--- src/rtl/datapath_pkg.sv ---
// Shared encodings for the register-file/ALU sequencing controller.
// Opcodes, 5-bit state codes and writeback-mux selects.
package datapath_pkg;

  localparam logic [2:0] OP_LOAD = 3'b000;
  localparam logic [2:0] OP_MOVE = 3'b001;
  localparam logic [2:0] OP_ADD  = 3'b010;
  localparam logic [2:0] OP_XOR  = 3'b011;

  localparam logic [1:0] WB_IMM = 2'b00;
  localparam logic [1:0] WB_RFA = 2'b01;
  localparam logic [1:0] WB_ALU = 2'b10;

  typedef enum logic [4:0] {
    ST_RESET  = 5'b00000,
    ST_WAIT   = 5'b00001,
    ST_DECODE = 5'b00010,
    ST_ADD1   = 5'b00011,
    ST_ADD2   = 5'b00100,
    ST_ADD3   = 5'b00101,
    ST_LD     = 5'b00110,
    ST_MV     = 5'b00111,
    ST_XOR1   = 5'b01000,
    ST_XOR2   = 5'b01001,
    ST_XOR3   = 5'b01010
  } state_t;

endpackage

--- src/rtl/datapath_seq_ctrl_if.sv ---
// Instruction valid/ready handshake into the controller.
// Master presents words; slave is the controller.
interface datapath_seq_ctrl_if #(
  parameter int IW = 25
);
  logic [IW-1:0] instr;
  logic          instr_valid;
  logic          instr_ready;

  modport master (
    output instr,
    output instr_valid,
    input  instr_ready
  );

  modport slave (
    input  instr,
    input  instr_valid,
    output instr_ready
  );
endinterface

--- src/rtl/datapath_seq_ctrl_fields.sv ---
// Splits the instruction register into its fields.
// Opcode sits in the top three bits; dst/srcA/srcB follow.
module datapath_seq_ctrl_fields #(
  parameter int IW   = 25,
  parameter int RAW  = 4,
  parameter int IMMW = 10
) (
  input  logic [IW-1:0]   ir,
  output logic [2:0]      opcode,
  output logic [RAW-1:0]  dst,
  output logic [RAW-1:0]  src_a,
  output logic [RAW-1:0]  src_b,
  output logic [IMMW-1:0] imm
);
  assign opcode = ir[IW-1 -: 3];
  assign dst    = ir[IW-4 -: RAW];
  assign src_a  = ir[IW-4-RAW -: RAW];
  assign src_b  = ir[IW-4-2*RAW -: RAW];
  assign imm    = ir[IMMW-1:0];
endmodule

--- src/rtl/datapath_seq_ctrl.sv ---
// One-instruction-at-a-time sequencer for the RF/ALU datapath.
// All controls decode from registered state and ir.
module datapath_seq_ctrl
  import datapath_pkg::*;
#(
  parameter int IW   = 25,
  parameter int RAW  = 4,
  parameter int IMMW = 10
) (
  input  logic                clk,
  input  logic                rst,
  datapath_seq_ctrl_if.slave  bus,
  input  logic                stall,
  output logic [RAW-1:0]      rf_raddr_a,
  output logic [RAW-1:0]      rf_raddr_b,
  output logic [RAW-1:0]      rf_waddr,
  output logic                rf_we,
  output logic [IMMW-1:0]     imm,
  output logic                opa_ld,
  output logic                opb_ld,
  output logic                alu_op,
  output logic [1:0]          wb_sel,
  output logic                done,
  output logic                illegal,
  output logic [4:0]          state
);
  state_t          state_q, state_d;
  logic [IW-1:0]   ir_q, ir_d;
  logic [2:0]      opcode;
  logic            ready;
  logic            exec;
  logic            hold;
  logic            we_r, opa_r, opb_r;
  logic            done_r, ill_r;

  datapath_seq_ctrl_fields #(
    .IW   (IW),
    .RAW  (RAW),
    .IMMW (IMMW)
  ) u_fields (
    .ir     (ir_q),
    .opcode (opcode),
    .dst    (rf_waddr),
    .src_a  (rf_raddr_a),
    .src_b  (rf_raddr_b),
    .imm    (imm)
  );

  always_ff @(posedge clk or posedge rst) begin
    if (rst) begin
      state_q <= ST_RESET;
      ir_q    <= '0;
    end else begin
      state_q <= state_d;
      ir_q    <= ir_d;
    end
  end

  always_comb begin
    state_d = state_q;
    ir_d    = ir_q;
    ready   = 1'b0;
    exec    = 1'b0;
    we_r    = 1'b0;
    opa_r   = 1'b0;
    opb_r   = 1'b0;
    done_r  = 1'b0;
    ill_r   = 1'b0;
    alu_op  = 1'b0;
    wb_sel  = WB_IMM;
    unique case (state_q)
      ST_RESET: state_d = ST_WAIT;
      ST_WAIT: begin
        ready = 1'b1;
        if (bus.instr_valid) begin
          ir_d    = bus.instr;
          state_d = ST_DECODE;
        end
      end
      ST_DECODE: begin
        case (opcode)
          OP_LOAD: state_d = ST_LD;
          OP_MOVE: state_d = ST_MV;
          OP_ADD:  state_d = ST_ADD1;
          OP_XOR:  state_d = ST_XOR1;
          default: begin
            done_r  = 1'b1;
            ill_r   = 1'b1;
            state_d = ST_WAIT;
          end
        endcase
      end
      ST_LD: begin
        exec   = 1'b1;
        we_r   = 1'b1;
        done_r = 1'b1;
        if (!stall) state_d = ST_WAIT;
      end
      ST_MV: begin
        exec   = 1'b1;
        we_r   = 1'b1;
        done_r = 1'b1;
        wb_sel = WB_RFA;
        if (!stall) state_d = ST_WAIT;
      end
      ST_ADD1, ST_XOR1: begin
        exec  = 1'b1;
        opa_r = 1'b1;
        if (!stall)
          state_d = (state_q == ST_ADD1) ?
                    ST_ADD2 : ST_XOR2;
      end
      ST_ADD2, ST_XOR2: begin
        exec  = 1'b1;
        opb_r = 1'b1;
        if (!stall)
          state_d = (state_q == ST_ADD2) ?
                    ST_ADD3 : ST_XOR3;
      end
      ST_ADD3, ST_XOR3: begin
        exec   = 1'b1;
        we_r   = 1'b1;
        done_r = 1'b1;
        wb_sel = WB_ALU;
        alu_op = (state_q == ST_XOR3);
        if (!stall) state_d = ST_WAIT;
      end
      default: state_d = ST_RESET;
    endcase
  end

  // stall only gates strobes in execute states
  assign hold    = exec & stall;
  assign rf_we   = we_r   & ~hold;
  assign opa_ld  = opa_r  & ~hold;
  assign opb_ld  = opb_r  & ~hold;
  assign done    = done_r & ~hold;
  assign illegal = ill_r;

  assign bus.instr_ready = ready;
  assign state           = state_q;
endmodule
--- src/flat_wrapper.sv ---
// flat-port wrapper written by rule: the top's interface ports become plain ports
module datapath_seq_ctrl_flat import datapath_pkg::*;
#(
  parameter int IW   = 25,
  parameter int RAW  = 4,
  parameter int IMMW = 10
)
  (clk, rst, stall, rf_raddr_a, rf_raddr_b, rf_waddr, rf_we, imm, opa_ld, opb_ld, alu_op, wb_sel, done, illegal, state, bus_instr, bus_instr_valid, bus_instr_ready);
  datapath_seq_ctrl_if #(.IW(IW)) bus_i ();
  input  logic clk;
  input  logic rst;
  input  logic stall;
  output logic [RAW-1:0] rf_raddr_a;
  output logic [RAW-1:0] rf_raddr_b;
  output logic [RAW-1:0] rf_waddr;
  output logic rf_we;
  output logic [IMMW-1:0] imm;
  output logic opa_ld;
  output logic opb_ld;
  output logic alu_op;
  output logic [1:0] wb_sel;
  output logic done;
  output logic illegal;
  output logic [4:0] state;
  input wire logic [$bits(bus_i.instr)-1:0] bus_instr;
  input wire logic [$bits(bus_i.instr_valid)-1:0] bus_instr_valid;
  output wire logic [$bits(bus_i.instr_ready)-1:0] bus_instr_ready;
  assign bus_i.instr = bus_instr;
  assign bus_i.instr_valid = bus_instr_valid;
  assign bus_instr_ready = bus_i.instr_ready;
  datapath_seq_ctrl #(.IW(IW), .RAW(RAW), .IMMW(IMMW)) u_core (.clk(clk), .rst(rst), .bus(bus_i), .stall(stall), .rf_raddr_a(rf_raddr_a), .rf_raddr_b(rf_raddr_b), .rf_waddr(rf_waddr), .rf_we(rf_we), .imm(imm), .opa_ld(opa_ld), .opb_ld(opb_ld), .alu_op(alu_op), .wb_sel(wb_sel), .done(done), .illegal(illegal), .state(state));
endmodule
--- config.mk ---
export PLATFORM = ihp-sg13g2
export DESIGN_NAME = datapath_seq_ctrl_flat
export DESIGN_NICKNAME = d
export VERILOG_FILES = /design/src/rtl/datapath_pkg.sv /design/src/rtl/datapath_seq_ctrl_if.sv /design/src/rtl/datapath_seq_ctrl_fields.sv /design/src/rtl/datapath_seq_ctrl.sv /design/src/flat_wrapper.sv
export SDC_FILE = /design/constraint.sdc
export NUM_CORES = 1
export LEC_CHECK = 0
export BUFFER_PORTS_ARGS = -buffer_cell sg13g2_buf_2
export CORE_UTILIZATION = 40
export CTS_BUF_LIST = sg13g2_buf_16
export CTS_CLUSTER_DIAMETER = 100
export CTS_CLUSTER_SIZE = 6
export DETAILED_ROUTE_END_ITERATION = 10
export PLACE_DENSITY = 0.81
export REMOVE_ABC_BUFFERS = 1
export SYNTH_ARGS = -nofsm -noshare
export SYNTH_HDL_FRONTEND = slang
export SYNTH_SLANG_ARGS = --single-unit
--- constraint.sdc ---
create_clock -name clk -period 0.8 [get_ports clk]
set_input_delay 0.12 -clock clk [delete_from_list [all_inputs] [get_ports clk]]
set_output_delay 0.12 -clock clk [all_outputs]
set_load 0.05 [all_outputs]
==> Flow_metrics.wiki <==
{| class="wikitable"
! Metric !! Value
|-
| Outcome || complete, but fails checks
|-
| Failing checks || negative setup slack
|-
| Fraction of final layout cells with drive strength greater than 1 || 52.4%
|-
| Via count || 1,443
|-
| Final Net Count || 274
|-
| First-pass GRT wire length || 9.85 mm
|-
| Final non-filler cell area || 0.00437 sq mm
|-
| Worst path max stage delay || 190 ps
|-
| Cell at the root of the clock tree || sg13g2_buf_16
|-
| TritonCTS clock tree || done
|-
| Area added between synthesis and finish || 58.2%
|-
| Post-detail-place hpwl || 4.72 mm
|-
| Worst-case reg-to-reg path depth || 7
|-
| Clock network power share || 21.9%
|-
| Average instance area after synthesis || 18.1 sq um
|-
| Number of hold violations in the final report || 0
|-
| Clock-pin slew of the registers on the worst-case setup and hold paths || 20 ps
|-
| Count of input and output buffers || 63
|-
| End of the worst register-to-register path || u_core.ir_q[9]
|-
| Synth top area share || 51.4%
|-
| R2R Path Start || u_core.state[0]
|-
| Destination of the critical timing path || done
|-
| Slew @ Worst Pin || 189 ps
|-
| Largest delay contributor family on the critical path || compound AO/OA/AOI/OAI gates
|-
| Endpoint kind of the worst setup timing path || output pin
|-
| Max-slew violations || 0
|-
| Top routing layer in use || Metal4
|-
| Initial antenna violation count || 0
|-
| Req. time, crit path || 680 ps
|-
| Power density of the placed cells || 2290 mW/mm^2
|-
| Upper clock frequency limit || 878 MHz
|-
| Area of the die || 0.0140 sq mm
|-
| Worst hold margin || 156 ps
|-
| Cell depth of the worst setup path || 6
|-
| Count of mapped cells out of synthesis || 153
|-
| Static leakage || 188 nW
|-
| Relative contribution of sequential cells to total power || 32.7%
|-
| Post-synthesis sequential element count || 29
|-
| Worst ir drop on vdd || 9710 uV
|-
| Total global-route track usage || 6.49%
|-
| Crit-path most repeated cell || sg13g2_buf_8
|-
| Number of fill cells || 289
|-
| Part of the Yosys area used for sequential elements || 51.4%
|-
| DRC || 0
|-
| Maximum clock path buffer count || 2
|-
| Quantity of hold-fixing buffers added after cts || 0
|-
| Total Metal3 wirelength after detailed routing || 2.48 mm
|-
| Metal4 layer wire length in the routed design || 470 microns
|-
| I/O pin count || 65
|-
| Cell area reported after detailed placement || 0.00340 sq mm
|-
| Routed Antenna Nets || 0
|-
| Worst EP arrival || 1020 ps
|-
| Antenna diodes || 0
|-
| Die span in y || 118 microns
|-
| Number of core rows || 21
|-
| Maximum fanout encountered on the critical timing path || 7
|-
| Horiz. Die Dim || 118 microns
|-
| Top FF cell, synth || sg13g2_dfrbpq_1
|-
| Number of distinct library cells after synthesis || 27
|-
| Final wirelength || 7.19 mm
|-
| Worst slew margin relative to its limit || 92.5%
|-
| CTS Sinks || 29
|-
| Part of the power in combinational logic || 45.4%
|-
| Layout Utilization || 66.7%
|-
| Tapcell Cnt || 0
|-
| Synth top area cells || sg13g2_dfrbpq_1, sg13g2_mux2_1, sg13g2_buf_1
|-
| Setup slack after layout || -339 ps
|-
| Slowest cell on the critical path || sg13g2_dfrbpq_2
|-
| Largest net degree at the start of global routing || 9
|-
| Cell-internal power || 6.65 mW
|-
| Start-to-end type of the worst setup path || register to output pin
|-
| Final Critical Period || 1140 ps
|-
| Switching part of the total || 33.7%
|-
| Final setup violating endpoints || 38
|-
| CP cell instances || buf_8 -> nor2_2 -> a22oi_1 -> o21ai_1 -> a21o_1 -> buf_8
|-
| Final setup skew || 2.41 ps
|-
| Net switching power || 3.38 mW
|-
| First-pass detailed-route iteration total || 4
|-
| Final Wtd Congestion || 0.485
|-
| # H-tree levels || 3
|-
| Fraction of the cycle the final worst path needs || 142%
|-
| Total standard cell area after synthesis || 0.00277 sq mm
|-
| Most used standard cells in the synthesized netlist || sg13g2_buf_1, sg13g2_dfrbpq_1, sg13g2_mux2_1, sg13g2_nor2_1, sg13g2_a21oi_1
|-
| Worst path buffer plus inverter count || 2
|-
| Via count normalized by instance count || 5.87
|-
| Via count of the first global-routing pass || 1,408
|-
| First element of the critical path || u_core.state[2]
|-
| Post-synthesis cell type with the largest combined area || sg13g2_dfrbpq_1
|-
| Total number of yosys warnings || 1
|-
| Metal2 WL || 4.24 mm
|-
| Type of element launching the critical path || register
|-
| Path category of the worst min-delay check || input pin to register
|-
| Starting utilization of the core area || 42.2%
|-
| Clock latency on the worst-skew pair || 160 ps
|-
| Remaining Overflow, GRT || 0
|-
| Wire length per cell after detailed routing || 29.2 microns
|-
| Number of design-rule violations left by the first detailed-router iteration || 94
|-
| Placeable Area || 0.00655 sq mm
|-
| Max-Cap Viols || 0
|-
| Pins over their fanout limit || 0
|-
| Number of CTS-inserted buffers || 9
|-
| R2R Setup Slk || -200 ps
|-
| Setup repair after global routing missed its margin || yes
|}
## metrics by stage
step | power, mW | worst slack (ps) | TNS (ps) | instances
final | 10.0 | -339 | -7440 | 246
after global routing | 10.4 | -371 | -9090 | 246
after detailed placement | 6.86 | -131 | -3440 | 221
after floorplan | 5.58 | -905 | -27440 | 121
after global placement | 6.78 | -95.6 | -2100 | 221
after CTS | 9.67 | -211 | -5080 | 241
## routing by layer
layer / global-route usage (%) / vias up
Metal3: 8.02 / 65
Metal1: - / 712
Metal4: 0 / 0
Metal2: 19.5 / 666
Metal5: 0 / -
## worst min path at each step
stage	startpoint	to	slack [ps]	cells past startpoint
6_report	bus_instr[11]	u_core.ir_q[11]	160	2
3_3_place_gp	u_core.ir_q[21]	u_core.ir_q[21]	310	1
5_1_grt	bus_instr[11]	u_core.ir_q[11]	150	2
3_5_place_dp	u_core.ir_q[1]	u_core.ir_q[1]	310	1
2_1_floorplan	bus_instr[0]	u_core.ir_q[0]	250	1
4_1_cts	bus_instr[6]	u_core.ir_q[6]	150	2
## power by group through the flow
stage                     Clock (mW)  Sequential, mW  Combinational (mW)
after detailed placement           0            3.26                3.60
after global placement             0            3.24                3.55
after global routing            2.29            3.34                4.78
after CTS                       2.19            3.27                4.22
after floorplan                    0            4.32                1.26
final                           2.20            3.28                4.55
## layout make-up
type | count | area [sq um] | area share (%)
clock inverter | 3 | 16.3 | 0.373
inverter | 5 | 30.8 | 0.705
clock buffer | 9 | 408 | 9.33
sequential | 29 | 1430 | 32.6
multi-input combinational | 86 | 1150 | 26.2
tie | 1 | 7.26 | 0.166
timing repair buffer | 113 | 1340 | 30.6
## state kept, by name (all words and copies together) (netlist names)
signal / cells
u_core.state: 4
u_core.ir_q: 25
## worst reg2reg max path: cells and delay by family (launching register included)
kind	cells	stage delay, ps
buffers and inverters	3	270
AND/OR/NAND/NOR	3	280
multiplexers	1	140
flip-flops	1	200
## placed cells by master, fill, tap and decap left out, types with 3 or more instances in the layout
cell | Yosys | layout
sg13g2_a21oi_1 | 10 | 5
sg13g2_a21oi_2 | 0 | 5
sg13g2_buf_1 | 29 | 24
sg13g2_buf_16 | 0 | 9
sg13g2_buf_2 | 0 | 62
sg13g2_buf_4 | 1 | 4
sg13g2_buf_8 | 2 | 23
sg13g2_dfrbpq_1 | 29 | 25
sg13g2_dfrbpq_2 | 0 | 4
sg13g2_inv_1 | 5 | 6
sg13g2_mux2_1 | 26 | 26
sg13g2_nand2_2 | 1 | 3
sg13g2_nor2_1 | 11 | 3
sg13g2_nor2_2 | 0 | 8
sg13g2_nor3_2 | 1 | 4
sg13g2_o21ai_1 | 8 | 8
## logic make-up after synthesis
logic type / count (synthesis) / synth area share (%)
AOI/OAI and AO/OA: 21 / 7.15
buffers and inverters: 37 / 10.8
DFF: 29 / 51.4
xor gates and xnor gates: 1 / 0.525
and+or+nand+nor: 38 / 12.8
other: 1 / 0.262
muxes: 26 / 17.1
## timing repair
| action | 4_1_cts | 5_1_grt |
|---|---|---|
| pin swaps | 13 | 14 |
| setup buffers | 8 | 7 |
| setup endpoints to repair | 41 | 40 |
| gates resized for setup | 57 | 19 |
No activity file was read; power rests on OpenSTA's default activity.
